[src/rtl/gray_pkg.sv]
// Shared Gray-code helpers and operation encoding for the Gray counter family.
// Functions work on MAX_W bits; callers zero-extend narrower codes and truncate the result.
package gray_pkg;

    localparam int MAX_W = 16;

    typedef logic [MAX_W-1:0] code_t;

    typedef enum logic [1:0] {
        OP_HOLD  = 2'd0,
        OP_LOAD  = 2'd1,
        OP_COUNT = 2'd2
    } op_e;

    function automatic code_t bin2gray_f(input code_t bin);
        return bin ^ (bin >> 1'b1);
    endfunction

    // Zero-extended upper bits leave the low bits of the result unaffected.
    function automatic code_t gray2bin_f(input code_t gray);
        code_t bin;
        bin[MAX_W-1] = gray[MAX_W-1];
        for (int i = MAX_W - 2; i >= 0; i--) begin
            bin[i] = bin[i+1] ^ gray[i];
        end
        return bin;
    endfunction

endpackage

[src/rtl/gray_conv.sv]
// Combinational binary->Gray and Gray->binary converter pair of generic width.
module gray_conv
    import gray_pkg::*;
#(
    parameter int WIDTH = 4
) (
    input  logic [WIDTH-1:0] bin_val,
    input  logic [WIDTH-1:0] gray_val,
    output logic [WIDTH-1:0] bin_as_gray,
    output logic [WIDTH-1:0] gray_as_bin
);

    // Both directions evaluated through the shared package helpers
    always_comb begin
        bin_as_gray = WIDTH'(bin2gray_f(MAX_W'(bin_val)));
        gray_as_bin = WIDTH'(gray2bin_f(MAX_W'(gray_val)));
    end

endmodule

[src/rtl/gray_counter.sv]
// Up/down binary counter with registered binary, Gray and rollover-pulse outputs.
// Preload accepts either a binary or a Gray-coded value.
module gray_counter
    import gray_pkg::*;
#(
    parameter int WIDTH     = 4,
    parameter int RESET_VAL = 0
) (
    input  logic             clk,
    input  logic             rst,
    input  logic             en,
    input  logic             up,
    input  logic             load,
    input  logic             load_is_gray,
    input  logic [WIDTH-1:0] load_val,
    output logic [WIDTH-1:0] bin_out,
    output logic [WIDTH-1:0] gray_out,
    output logic             wrap
);

    localparam logic [WIDTH-1:0] RESET_BIN  = WIDTH'(RESET_VAL);
    localparam logic [WIDTH-1:0] RESET_GRAY = WIDTH'(bin2gray_f(MAX_W'(RESET_BIN)));
    localparam logic [WIDTH-1:0] TERM_UP    = {WIDTH{1'b1}};
    localparam logic [WIDTH-1:0] TERM_DOWN  = {WIDTH{1'b0}};

    logic [WIDTH-1:0] bin_r;
    logic [WIDTH-1:0] gray_r;
    logic             wrap_r;
    logic [WIDTH-1:0] next_bin_s;
    logic [WIDTH-1:0] next_gray_s;
    logic             next_wrap_s;
    logic [WIDTH-1:0] load_bin_s;
    logic [WIDTH-1:0] conv_bin_s;
    op_e              op_s;

    // Gray view is derived from the next binary state so both register together
    gray_conv #(
        .WIDTH (WIDTH)
    ) u_conv (
        .bin_val     (next_bin_s),
        .gray_val    (load_val),
        .bin_as_gray (next_gray_s),
        .gray_as_bin (conv_bin_s)
    );

    // Operation select: load has priority over counting
    always_comb begin
        op_s = OP_HOLD;
        if (load) begin
            op_s = OP_LOAD;
        end else if (en) begin
            op_s = OP_COUNT;
        end else begin
            op_s = OP_HOLD;
        end
    end

    // Preload value in binary form
    always_comb begin
        load_bin_s = load_val;
        if (load_is_gray) begin
            load_bin_s = conv_bin_s;
        end else begin
            load_bin_s = load_val;
        end
    end

    // Next binary state and rollover detection
    always_comb begin
        next_bin_s  = bin_r;
        next_wrap_s = 1'b0;
        case (op_s)
            OP_LOAD: begin
                next_bin_s = load_bin_s;
            end
            OP_COUNT: begin
                if (up) begin
                    next_bin_s  = bin_r + WIDTH'(1'b1);
                    next_wrap_s = (bin_r == TERM_UP);
                end else begin
                    next_bin_s  = bin_r - WIDTH'(1'b1);
                    next_wrap_s = (bin_r == TERM_DOWN);
                end
            end
            OP_HOLD: begin
                next_bin_s = bin_r;
            end
            default: begin
                next_bin_s  = bin_r;
                next_wrap_s = 1'b0;
            end
        endcase
    end

    // State registers with synchronous reset overriding load and count
    always_ff @(posedge clk) begin
        if (rst) begin
            bin_r  <= RESET_BIN;
            gray_r <= RESET_GRAY;
            wrap_r <= 1'b0;
        end else begin
            bin_r  <= next_bin_s;
            gray_r <= next_gray_s;
            wrap_r <= next_wrap_s;
        end
    end

    assign bin_out  = bin_r;
    assign gray_out = gray_r;
    assign wrap     = wrap_r;

endmodule

[config.mk]
export PLATFORM = asap7
export DESIGN_NAME = gray_counter
export DESIGN_NICKNAME = d
export VERILOG_FILES = /design/src/rtl/gray_pkg.sv /design/src/rtl/gray_conv.sv /design/src/rtl/gray_counter.sv
export SDC_FILE = /design/constraint.sdc
export NUM_CORES = 1
export LEC_CHECK = 0
export ABC_AREA = 1
export ABC_CLOCK_PERIOD_IN_PS = 331
export BUFFER_PORTS_ARGS = -buffer_cell BUFx4_ASAP7_75t_R
export CELL_PAD_IN_SITES_DETAIL_PLACEMENT = 1
export CELL_PAD_IN_SITES_GLOBAL_PLACEMENT = 2
export CORE_UTILIZATION = 33
export CORNER = TC
export CTS_CLUSTER_DIAMETER = 8
export DETAILED_ROUTE_END_ITERATION = 10
export PLACE_DENSITY_LB_ADDON = 0.1
export SLEW_MARGIN = 20
export SYNTH_ARGS = -nofsm -noshare
export SYNTH_HDL_FRONTEND = slang
export SYNTH_HIERARCHICAL = 1
export SYNTH_MINIMUM_KEEP_SIZE = 0
export SYNTH_SLANG_ARGS = --single-unit
[constraint.sdc]
# times in ps, capacitances in fF
create_clock -name clk -period 331 [get_ports clk]
set_input_delay 66.2 -clock clk [delete_from_list [all_inputs] [get_ports clk]]
set_output_delay 66.2 -clock clk [all_outputs]
set_load 3 [all_outputs]
[After elaboration in Yosys (flattened, before gate mapping)]
Index checks and enable logic that the tools add are counted.
Operators by class
  $add $sub $neg: 2
  muxes and demuxes: 6
  eq/ne operators: 3
  bitwise operators: 5
  reductions and logical operators: 2
Operators with widths (number)
  $pmux 4 s2: 1
  $add 4x1->4 const B: 1
  $eq 4x4->1 const B: 1
  $logic_not 4->1: 1
  $mux 2: 2
  $mux 4: 1
  $sub 4x1->4 const B: 1
  $xor 4x3->4: 1
  $mux 3: 1
  $xor 1x1->1: 3
  $eq 2x1->1 const B: 1
  $eq 2x2->1 const B: 1
  $reduce_or 2->1: 1
  $mux 1: 1
  $not 1->1: 1
Word-level totals
  input port bits: 10
  register bits after elaboration: 9
  output and inout port bits: 9

[Logic depth before layout (Yosys ltp)]
Gate-level depths: netlist of run 1.
  depth in word-level cells: 6
  depth in mapped cells: 10
  gate-level depth less buffers: 10

[Cells and area by module]
The synthesis of run 1 kept the hierarchy.
Modules (own cells, without submodules)
  gray_counter: times used 1, cells each 78, area each 9.185 um^2
  gray_conv: times used 1, cells each 18, area each 1.983 um^2

[Least setup slack after synthesis of run 1]
OpenSTA, ideal clock, no wires.
  kind: reg-to-reg
  start: register bin_r[1] (netlist: bin_out[1])
  end: register gray_r[1] (netlist: gray_out[1])
  path buffers: 0
  setup slack: 51.9 ps
  required time: 310.4 ps
  cell stages (with the launch flop): 9
  setup time: 20.6 ps
  data arrival time: 258.5 ps
  cells stage by stage: DFFHQNx1 INVx2 FAx1 INVx1 AOI22x1 NAND2x1 XOR2x2 INVx1 NOR2x1
On the way
  cells in the longest elaborated chain, start to end: 4
  elaborated cells on any way between the ends: 5
  classes of those cells: add/sub (2); mux (2); bitwise (1)
Ends and longest elaborated chain
  start: declaration: line gray_counter.sv:26  | logic [WIDTH-1:0] bin_r;
  start signal: assignment: line gray_counter.sv:102  | bin_r <= next_bin_s;
  $sub 4x1->4 or $add 4x1->4 (tied branches): line gray_counter.sv:81, gray_counter.sv:78
  $mux 4: line gray_counter.sv:77  | if (up) begin
  $pmux 4 s2 *: line gray_counter.sv:72  | case (op_s)
  via next_bin_s[1]: line gray_counter.sv:29  | logic [WIDTH-1:0] next_bin_s;
  $xor 4x3->4 *: line gray_pkg.sv:16  | return bin ^ (bin >> 1'b1);
  via next_gray_s[1]: line gray_counter.sv:30  | logic [WIDTH-1:0] next_gray_s;
  end signal: assignment: line gray_counter.sv:103  | gray_r <= next_gray_s;
  end: declaration: line gray_counter.sv:27  | logic [WIDTH-1:0] gray_r;
Mark *: on every way through the listed nets, which the timed path passes. The rest lies on a longest branch.
A chain may end at the register's enable or synchronous reset.

[Final worst setup path of run 1]
  start: register bin_r[2] (netlist: bin_out[2])
  end: register gray_r[2] (netlist: gray_out[2])
On the way
  cells in the longest elaborated chain, start to end: 4
  elaborated cells on any way between the ends: 5
  classes of those cells: add/sub (2); mux (2); bitwise (1)
Ends and longest elaborated chain (line)
  $sub 4x1->4 or $add 4x1->4 (tied branches): gray_counter.sv:81, gray_counter.sv:78
  $mux 4 *: gray_counter.sv:77
  $pmux 4 s2 *: gray_counter.sv:72
  via next_bin_s[3]: gray_counter.sv:29
  $xor 4x3->4 *: gray_pkg.sv:16
  via next_gray_s[2]: gray_counter.sv:30
Marked as above.

==> results.py, run 1 <==
metrics = {
    "outcome": {
        "status": "complete, no violations",
    },
    "sta": {
        "relSlewSlack": 0.738,
        "finalWorstSetupSlack_ps": 72.8,
        "max_freq_mhz": 3870,
        "max_slew.worst_pin.slew_ps": 83.8,
        "setup_viol": 0,
        "clock_skew_ps": 3.23,
        "period_needed_ps": 258,
        "rsz0062_at_grt": "false",
        "whs_ps": 50.5,
        "finalHoldViolCount": 0,
        "tns_ps": 0,
        "slew_violations": 0,
        "post-route-period-util": 0.780,
    },
    "final_layout": {
        "drive_gt1_frac": 0.368,
        "design_area_sq_um": 14.2,
        "fin_cells": 156,
        "fin_nets": 126,
        "area_growth_pct": 27.2,
        "final_util": 0.433,
        "diodes": 0,
    },
    "synthesis": {
        "yosys.area.top_type_share": 0.235,
        "syn_avg_cell_area_sq_um": 0.116,
        "syn_area_sq_um": 11.2,
        "ys_warn_count": 33,
        "synth-async-reset-ratio": 0,
        "yosys.cell_count.top_type": "INVx1",
        "ys.flop_type": "DFFHQNx1",
        "yosys.area.top_type": "DFFHQNx1",
        "ys_seq_elements": 9,
        "ys_top_cells_by_count": "INVx1 (18), DFFHQNx1 (9), NAND2x1 (9)",
        "ys_types": 25,
        "synth.area.top_cells": "DFFHQNx1 (23%), AOI21x1 (8.4%), INVx1 (7.0%)",
        "syn-num-nets": 107,
        "synthCells": 96,
        "yosysSeqAreaShare": 0.235,
    },
    "routing": {
        "drtIter0Drc": 14,
        "wl_per_cell_microns": 1.20,
        "ant_nets": 0,
        "first_pass_iters": 2,
        "m4_length_microns": 13,
        "wl_microns": 187,
        "wl_m2_microns": 67,
        "viasPerCell": 4.81,
        "via_count": 750,
        "drc": 0,
        "wl_m3_microns": 97,
    },
    "clocking": {
        "cts_hold_buf": 0,
        "cts_made_buffers": 3,
        "ctsLongestPathBuffers": 2,
        "cts_resized": 0,
        "cts_setup_buffers": 0,
        "clock_sinks": 9,
        "tritoncts": "built",
        "cts_root_buf": "BUFx2",
        "clk_latency_ps": 39,
        "cts_htree_levels": 1,
        "path_clk_slew_ps": 20,
    },
    "global_route": {
        "grt_max_degree": 10,
        "grt_pass1_wl_microns": 332,
        "overflow": 0,
        "grt_use_total": 0.0438,
        "grt_pass1_vias": 787,
    },
    "die": {
        "die_x_microns": 7.82,
        "rows": 21,
        "design.core.area_sq_um": 32.8,
        "dieArea_sq_um": 61.1,
        "fp.dieH_microns": 7.82,
        "start_util": 0.341,
        "io_pins": 19,
    },
    "critical_path": {
        "critPathKind": "reg -> reg",
        "reg2reg_from": "bin_out[2]",
        "crit_path_start_kind": "register",
        "crit_start": "bin_out[2]",
        "crit_path_max_fanout": 6,
        "critPathCaptureType": "register",
        "critical_path_required_ps": 357,
        "ff2ff_setup_slack_ps": 73,
        "cp-endpoint": "gray_out[2]",
        "rr_worst_depth": 8,
        "r2r-end": "gray_out[2]",
        "crit_arrival_ps": 284,
    },
    "placement": {
        "pre_cts_slack_ps": 31.5,
        "dp_cells": 152,
        "numPortBuffers": 18,
        "post_dp_cell_area_sq_um": 13.8,
        "hpwl_microns": 169,
        "gp_congestion": 0.461,
    },
    "pwr": {
        "power.total_uw": 124,
        "seq_power_share": 0.322,
        "p_sw_uw": 41.4,
        "vdd.ir_drop.worst_mv": 4.59,
        "p_int_uw": 82.4,
        "powerDensity_nw_per_um2": 8720,
        "clkPwrFrac": 0.271,
        "leakagePower_nw": 10.8,
        "switching_share": 0.334,
        "combPwrFrac": 0.408,
    },
    "flow_run": {
        "drv_cap": 0,
    },
    "worst_hold_path": {
        "min_path_cells": 2,
        "hold_path.class": "in -> reg",
    },
}
layer usage:
metal,vias to the layer above,GRT usage,part of all wire
M7,-,0,0
M6,0,0,0
M5,0,0.0195,0.043
M4,11,0.0174,0.070
M3,26,0.0910,0.52
M2,389,0.0866,0.36
M1,324,-,-
cells by family after synthesis:
family | Yosys count | share of synthesized area
XOR/XNOR | 6 | 0.0875
AND/OR/NAND/NOR | 28 | 0.269
adder cells (fa/ha/maj) | 1 | 0.0183
flip-flops | 9 | 0.235
buffers and inverters | 28 | 0.148
AO/OA/AOI/OAI | 24 | 0.243
cells in the final DEF, fill, tap and decap left out:
master	n
AND2x2	3
AND3x1	1
AND5x1	1
AO21x1	5
AOI21x1	8
AOI22x1	3
BUFx10	1
BUFx2	3
BUFx3	2
BUFx4	18
DFFHQNx1	9
FAx1	1
INVx1	18
INVx2	4
NAND2x1	9
NAND2x2	1
NAND3x1	1
NAND3x2	1
NOR2x1	8
NOR2x2	2
NOR3x1	1
OA21x2	2
OAI21x1	6
XNOR2x1	1
XNOR2x2	1
XOR2x2	4
critical path: stages (launching register included):
cell      delay, ps
DFFHQNx1         87
NOR3x1           37
OAI21x1          19
AOI21x1          12
NAND2x1          18
NAND2x1          16
XOR2x2           35
INVx1             9
NOR2x1            9
sequential cells by signal (all words and copies together), names as in the netlist:
name	flops
bin_out	4
wrap	1
gray_out	4
how the worst min path moves through the flow:
stage                          start    endpoint
after detailed placement  bin_out[1]  bin_out[1]
after global routing             rst  bin_out[3]
after floorplan           bin_out[0]  bin_out[0]
after CTS                        rst  bin_out[3]
after global placement    bin_out[1]  bin_out[1]
final                            rst  bin_out[0]
cell type report:
cell class	count	area, sq um
Clock buffer	4	0.423
Timing Repair Buffer	20	2.01
Inverter	22	1.02
Multi-Input combinational cell	59	6.90
Tap cell	42	1.22
Fill cell	241	18.6
Sequential cell	9	2.62
power groups by stage:
stage | Clock, mW | Sequential (mW) | Combinational (mW)
finish | 0.0335 | 0.0399 | 0.0505
CTS | 0.0340 | 0.0399 | 0.0514
global placement | 0 | 0.0411 | 0.0508
detailed placement | 0 | 0.0411 | 0.0510
floorplan | 0 | 0.0403 | 0.0405
global route | 0.0360 | 0.0400 | 0.0532
No activity file was read; power rests on OpenSTA's default activity.
==> inputs of run 2 (changes only) <==
--- a/config.mk
+++ b/config.mk
@@ -6,11 +6,11 @@
 export NUM_CORES = 1
 export LEC_CHECK = 0
 export ABC_AREA = 1
-export ABC_CLOCK_PERIOD_IN_PS = 331
+export ABC_CLOCK_PERIOD_IN_PS = 230
 export BUFFER_PORTS_ARGS = -buffer_cell BUFx4_ASAP7_75t_R
 export CELL_PAD_IN_SITES_DETAIL_PLACEMENT = 1
 export CELL_PAD_IN_SITES_GLOBAL_PLACEMENT = 2
-export CORE_UTILIZATION = 33
+export CORE_UTILIZATION = 30
 export CORNER = TC
 export CTS_CLUSTER_DIAMETER = 8
 export DETAILED_ROUTE_END_ITERATION = 10
==> constraint.sdc (replaced) <==
# times in ps, capacitances in fF
create_clock -name clk -period 230 [get_ports clk]
set_input_delay 46 -clock clk [delete_from_list [all_inputs] [get_ports clk]]
set_output_delay 46 -clock clk [all_outputs]
set_load 3 [all_outputs]
==> run 2 against run 1 <==
  * The flow now finishes with violations (setup timing)
  * Clock power about the same
  * Die area grew 7.4%
  * First-iteration DRC count is 21% higher
  * Routed wire length is 10% higher
  * Non-clock buffer count grew 23
  * Sequential power up 42%
  * Register-to-register slack lost 89 ps
  * Hold slack got worse by 20 ps
  * Core utilization rose by 2.1 points
  * Clock skew decreased by 1.2 ps
  * Power is 44% higher
  * Cell count grew 16%
  * Largest power group unchanged
==> results.py, run 2 (same netlist as run 1, synthesis figures left out) <==
metrics = {
    "global_route": {
        "busiest_layer": "M3",
        "grt_pass1_vias": 941,
        "grt_pass1_wl_microns": 383,
        "use_m3": 0.0975,
        "grt_use_total": 0.0450,
        "use_m4": 0.0169,
        "overflow": 0,
        "grt_max_degree": 10,
        "grtUsagem2": 0.0835,
    },
    "pwr": {
        "leakagePower_nw": 13.9,
        "vdd.ir_drop.worst_mv": 3.08,
        "seq_power_share": 0.317,
        "clkPwrFrac": 0.188,
        "combPwrFrac": 0.496,
        "switching_share": 0.349,
        "power.total_uw": 178,
        "powerDensity_nw_per_um2": 10900,
        "p_int_uw": 116,
        "p_sw_uw": 62.3,
    },
    "critical_path": {
        "slowest_delay_ps": 67,
        "crit_path_max_fanout": 2,
        "path_buf_inv": 3,
        "crit_arrival_ps": 272,
        "crit_chain": "INVx3 -> FAx1 -> INVx1 -> AOI22x1 -> NAND2x1 -> XOR2x2 -> INVx2 -> NOR2x1",
        "cp_slowest_cell": "DFFHQNx2",
        "crit_path_start_kind": "register",
        "critical_path_required_ps": 256,
        "critPathCaptureType": "register",
        "critPathKind": "reg -> reg",
        "critPathTopFamily": "flip-flops",
    },
    "sta": {
        "finalHoldViolCount": 0,
        "setup_viol": 4,
        "rsz0062_at_grt": "true",
        "slew_violations": 0,
        "finalWorstSetupSlack_ps": -16.0,
        "relSlewSlack": 0.818,
        "post-route-period-util": 1.07,
        "clock_skew_ps": 2.03,
        "whs_ps": 30.6,
        "period_needed_ps": 246,
        "max_freq_mhz": 4060,
        "max_slew.worst_pin.slew_ps": 58.3,
        "tns_ps": -45.2,
    },
    "final_layout": {
        "fin_nets": 149,
        "layout_commonest_cell": "BUFx3",
        "final_cell_mix": "BUFx3 (23), BUFx4 (17), INVx1 (16)",
        "area_growth_pct": 46.3,
        "fillerInstances": 260,
        "fin_cells": 181,
        "diodes": 0,
        "drive_gt1_frac": 0.496,
    },
    "die": {
        "design.core.area_sq_um": 35.9,
        "die_x_microns": 8.10,
        "start_util": 0.311,
        "io_pins": 19,
        "dieArea_sq_um": 65.6,
        "fp.dieH_microns": 8.10,
        "rows": 22,
    },
    "clocking": {
        "tritoncts": "built",
        "cts_htree_levels": 1,
        "path_clk_slew_ps": 18,
        "cts_made_buffers": 3,
        "ctsLongestPathBuffers": 2,
        "cts_hold_buf": 0,
        "cts_root_buf": "BUFx2",
        "clk_latency_ps": 38,
        "clock_sinks": 9,
    },
    "placement": {
        "numPortBuffers": 18,
        "gp_congestion": 0.461,
        "hpwl_microns": 191,
        "pre_cts_slack_ps": -45.2,
        "dp_cells": 175,
    },
    "routing": {
        "viasPerCell": 4.59,
        "wl_per_cell_microns": 1.14,
        "first_pass_iters": 2,
        "drtIter0Drc": 17,
        "wl_microns": 206,
        "via_count": 831,
        "ant_nets": 0,
        "drc": 0,
    },
    "flow_run": {
        "drv_cap": 0,
    },
    "outcome": {
        "violations": "setup timing",
        "status": "finished with violations",
    },
    "worst_hold_path": {
        "hold_path.class": "in -> reg",
    },
}
-- run 2: changes by cell type in the layout (fill, tap and decap cells not counted) --
cell / before / now
BUFx4: 18 / 17
INVx3: 0 / 2
BUFx4f: 0 / 1
DFFHQNx1: 9 / 8
INVx1: 18 / 16
BUFx2: 3 / 4
BUFx3: 2 / 23
BUFx6f: 0 / 2
DFFHQNx2: 0 / 1
BUFx10: 1 / 0
-- run 2: metrics by stage --
step,area (sq um),utilization
after global routing,16.3,0.455
after detailed placement,15.8,0.441
after global placement,15.8,0.441
after floorplan,11.2,-
final,16.3,0.455
after CTS,16.2,0.452
-- run 2: final timing paths --
| check | slack [ps] | from | endpoint | cells after the start |
|---|---|---|---|---|
| worst max register to register | -16 | bin_out[1] | gray_out[1] | 8 |
| worst max-delay path | -16 | bin_out[1] | gray_out[1] | 8 |
| worst min register to register | 98 | bin_out[2] | bin_out[2] | 4 |
| worst min-delay path | 31 | rst | bin_out[1] | 2 |
-- run 2: worst reg2reg max path, stage delays in order, from the launching register on --
cell	delay [ps]
DFFHQNx2	67
INVx3	14
FAx1	49
INVx1	16
AOI22x1	20
NAND2x1	17
XOR2x2	37
INVx2	7
NOR2x1	8
-- run 2: power by group through the flow --
stage / registers, mW / logic [mW] / clock network, mW
finish: 0.0565 / 0.0885 / 0.0335
floorplan: 0.0583 / 0.0590 / 0
global placement: 0.0581 / 0.0865 / 0
detailed placement: 0.0581 / 0.0873 / 0
global route: 0.0567 / 0.0930 / 0.0362
CTS: 0.0565 / 0.0885 / 0.0345
-- run 2: timing repair --
action / 4_1_cts / 5_1_grt
setup endpoints to repair: 3 / 4
pin swaps: 1 / 3
setup buffers: 1 / 1
resized for setup: 1 / 1
-- run 2: layer usage --
| metal | routed length [microns] | vias up |
|---|---|---|
| M3 | 113 | 25 |
| M6 | 0 | 0 |
| M4 | 12 | 11 |
| M5 | 9 | 0 |
| M1 | - | 372 |
| M7 | 0 | - |
| M2 | 70 | 423 |
-- run 2: area by class of cell --
type | count | area, sq um | area share
Multi-Input combinational cell | 59 | 6.90 | 0.422
Timing Repair Buffer | 43 | 4.16 | 0.254
Sequential cell | 9 | 2.64 | 0.161
Tap cell | 44 | 1.28 | 0.0785
Inverter | 22 | 1.08 | 0.0660
Clock buffer | 4 | 0.292 | 0.0178
==> inputs of run 3 (changes only) <==
--- a/config.mk
+++ b/config.mk
@@ -8,13 +8,13 @@
 export ABC_AREA = 1
 export ABC_CLOCK_PERIOD_IN_PS = 230
 export BUFFER_PORTS_ARGS = -buffer_cell BUFx4_ASAP7_75t_R
-export CELL_PAD_IN_SITES_DETAIL_PLACEMENT = 1
-export CELL_PAD_IN_SITES_GLOBAL_PLACEMENT = 2
-export CORE_UTILIZATION = 30
+export CORE_UTILIZATION = 49
 export CORNER = TC
 export CTS_CLUSTER_DIAMETER = 8
 export DETAILED_ROUTE_END_ITERATION = 10
-export PLACE_DENSITY_LB_ADDON = 0.1
+export HOLD_SLACK_MARGIN = 15.0
+export PLACE_DENSITY = 0.77
+export SKIP_CTS_REPAIR_TIMING = 1
 export SLEW_MARGIN = 20
 export SYNTH_ARGS = -nofsm -noshare
 export SYNTH_HDL_FRONTEND = slang
==> run 3 against run 2 <==
  * The run still ends with setup timing unresolved
  * Critical path depth increased by 1
  * Clock skew increased by 0.074 ps
  * Global-route usage increased by 1.4 points
  * Cell area decreased by 3.8%
==> results.py, run 3 (same netlist as run 1, synthesis figures left out) <==
metrics = {
    "sta": {
        "rsz0062_at_grt": "true",
        "slew_violations": 0,
        "setup_viol": 3,
        "clock_skew_ps": 2.11,
        "max_slew.worst_pin.slew_ps": 56.5,
        "period_needed_ps": 246,
        "whs_ps": 30.9,
        "finalWorstSetupSlack_ps": -15.7,
        "relSlewSlack": 0.823,
        "post-route-period-util": 1.07,
        "max_freq_mhz": 4070,
        "finalHoldViolCount": 0,
    },
    "clocking": {
        "clock_sinks": 9,
        "cts_htree_levels": 1,
        "ctsLongestPathBuffers": 2,
        "path_clk_slew_ps": 17,
        "cts_made_buffers": 3,
        "tritoncts": "built",
        "clk_latency_ps": 38,
        "cts_root_buf": "BUFx2",
    },
    "worst_hold_path": {
        "hold_path.class": "in -> reg",
    },
    "die": {
        "design.core.area_sq_um": 21.6,
        "start_util": 0.518,
        "io_pins": 19,
        "die_x_microns": 6.77,
        "fp.dieH_microns": 6.77,
        "dieArea_sq_um": 45.9,
        "rows": 17,
    },
    "pwr": {
        "vdd.ir_drop.worst_mv": 5.77,
        "power.total_uw": 176,
        "leakagePower_nw": 13.4,
        "powerDensity_nw_per_um2": 11200,
    },
    "final_layout": {
        "layout_commonest_cell": "BUFx3",
        "diodes": 0,
        "fin_cells": 168,
        "fin_nets": 146,
        "final_cell_mix": "BUFx3 (21), BUFx4 (18), INVx1 (16)",
        "area_growth_pct": 40.7,
        "final_util": 0.729,
        "drive_gt1_frac": 0.485,
    },
    "routing": {
        "via_count": 857,
        "drtIter0Drc": 12,
        "drc": 0,
        "wl_microns": 189,
        "first_pass_iters": 2,
        "wl_per_cell_microns": 1.13,
        "viasPerCell": 5.10,
        "ant_nets": 0,
    },
    "critical_path": {
        "crit_arrival_ps": 272,
        "cp-endpoint": "gray_out[2]",
        "critical_path_required_ps": 256,
        "crit_path_max_fanout": 5,
        "reg2reg_from": "bin_out[0]",
        "critPathCaptureType": "register",
        "critPathKind": "reg -> reg",
        "r2r-end": "gray_out[2]",
        "crit_start": "bin_out[0]",
        "crit_path_start_kind": "register",
        "ff2ff_setup_slack_ps": -16,
        "rr_worst_depth": 9,
    },
    "global_route": {
        "grt_use_total": 0.0588,
        "grt_pass1_wl_microns": 334,
        "overflow": 0,
        "grt_pass1_vias": 871,
        "grt_max_degree": 10,
    },
    "placement": {
        "pre_cts_slack_ps": -45.8,
        "dp_cells": 164,
        "gp_congestion": 0.477,
        "hpwl_microns": 170,
        "numPortBuffers": 18,
    },
    "outcome": {
        "violations": "setup timing",
        "status": "finished with violations",
    },
    "flow_run": {
        "drv_cap": 0,
    },
}
-- run 3: cell types whose count changed in the layout (fill, tap and decap cells not counted), sizes merged --
cell and delta:
BUF -3
-- run 3: how the worst min path moves through the flow --
stage / start / endpoint / slack [ps] / cells past startpoint
2_1_floorplan: load_is_gray / bin_out[1] / 65 / 3
3_3_place_gp: rst / bin_out[1] / 70 / 2
3_5_place_dp: rst / bin_out[1] / 71 / 2
4_1_cts: rst / bin_out[1] / 30 / 2
5_1_grt: rst / bin_out[1] / 30 / 2
6_report: rst / bin_out[1] / 31 / 2
-- run 3: stage by stage --
step	setup TNS, ps	cell area, sq um
global route	-65.6	15.7
detailed placement	-123	15.4
CTS	-44.3	15.7
global placement	-114	15.4
floorplan	-92.3	11.2
finish	-36.7	15.7
-- run 3: area by class of cell --
| type | instances | area, sq um |
|---|---|---|
| repair buffers | 40 | 3.82 |
| multi-input cells | 59 | 6.90 |
| clock buffers | 4 | 0.292 |
| well taps | 34 | 0.991 |
| inverters | 22 | 1.08 |
| flip-flops and latches | 9 | 2.64 |
| fillers | 131 | 5.85 |
-- run 3: worst max-delay path, stage by stage, from the launching register on --
cell	delay (ps)
DFFHQNx1	61
BUFx3	34
NOR2x1	13
AO21x1	21
NAND3x1	12
NAND2x1	20
NAND2x1	16
XOR2x2	36
INVx1	9
NOR2x1	10
-- run 3: power by group --
group	total (mW)	leakage, nW	switching (mW)	internal (mW)
combinational	0.0865	11.1	0.0436	0.0430
sequential	0.0564	2.09	0.00238	0.0541
clock	0.0328	0.273	0.0152	0.0176
total	0.176	13.4	0.0611	0.115
-- run 3: metal layers --
layer,part of all wire,track usage,wire (microns),vias to the layer above
M1,-,-,-,365
M2,0.34,0.116,65,437
M3,0.52,0.121,99,43
M4,0.074,0.0289,14,12
M5,0.048,0.0207,9,0
M6,0,0,0,0
M7,0,0,0,-
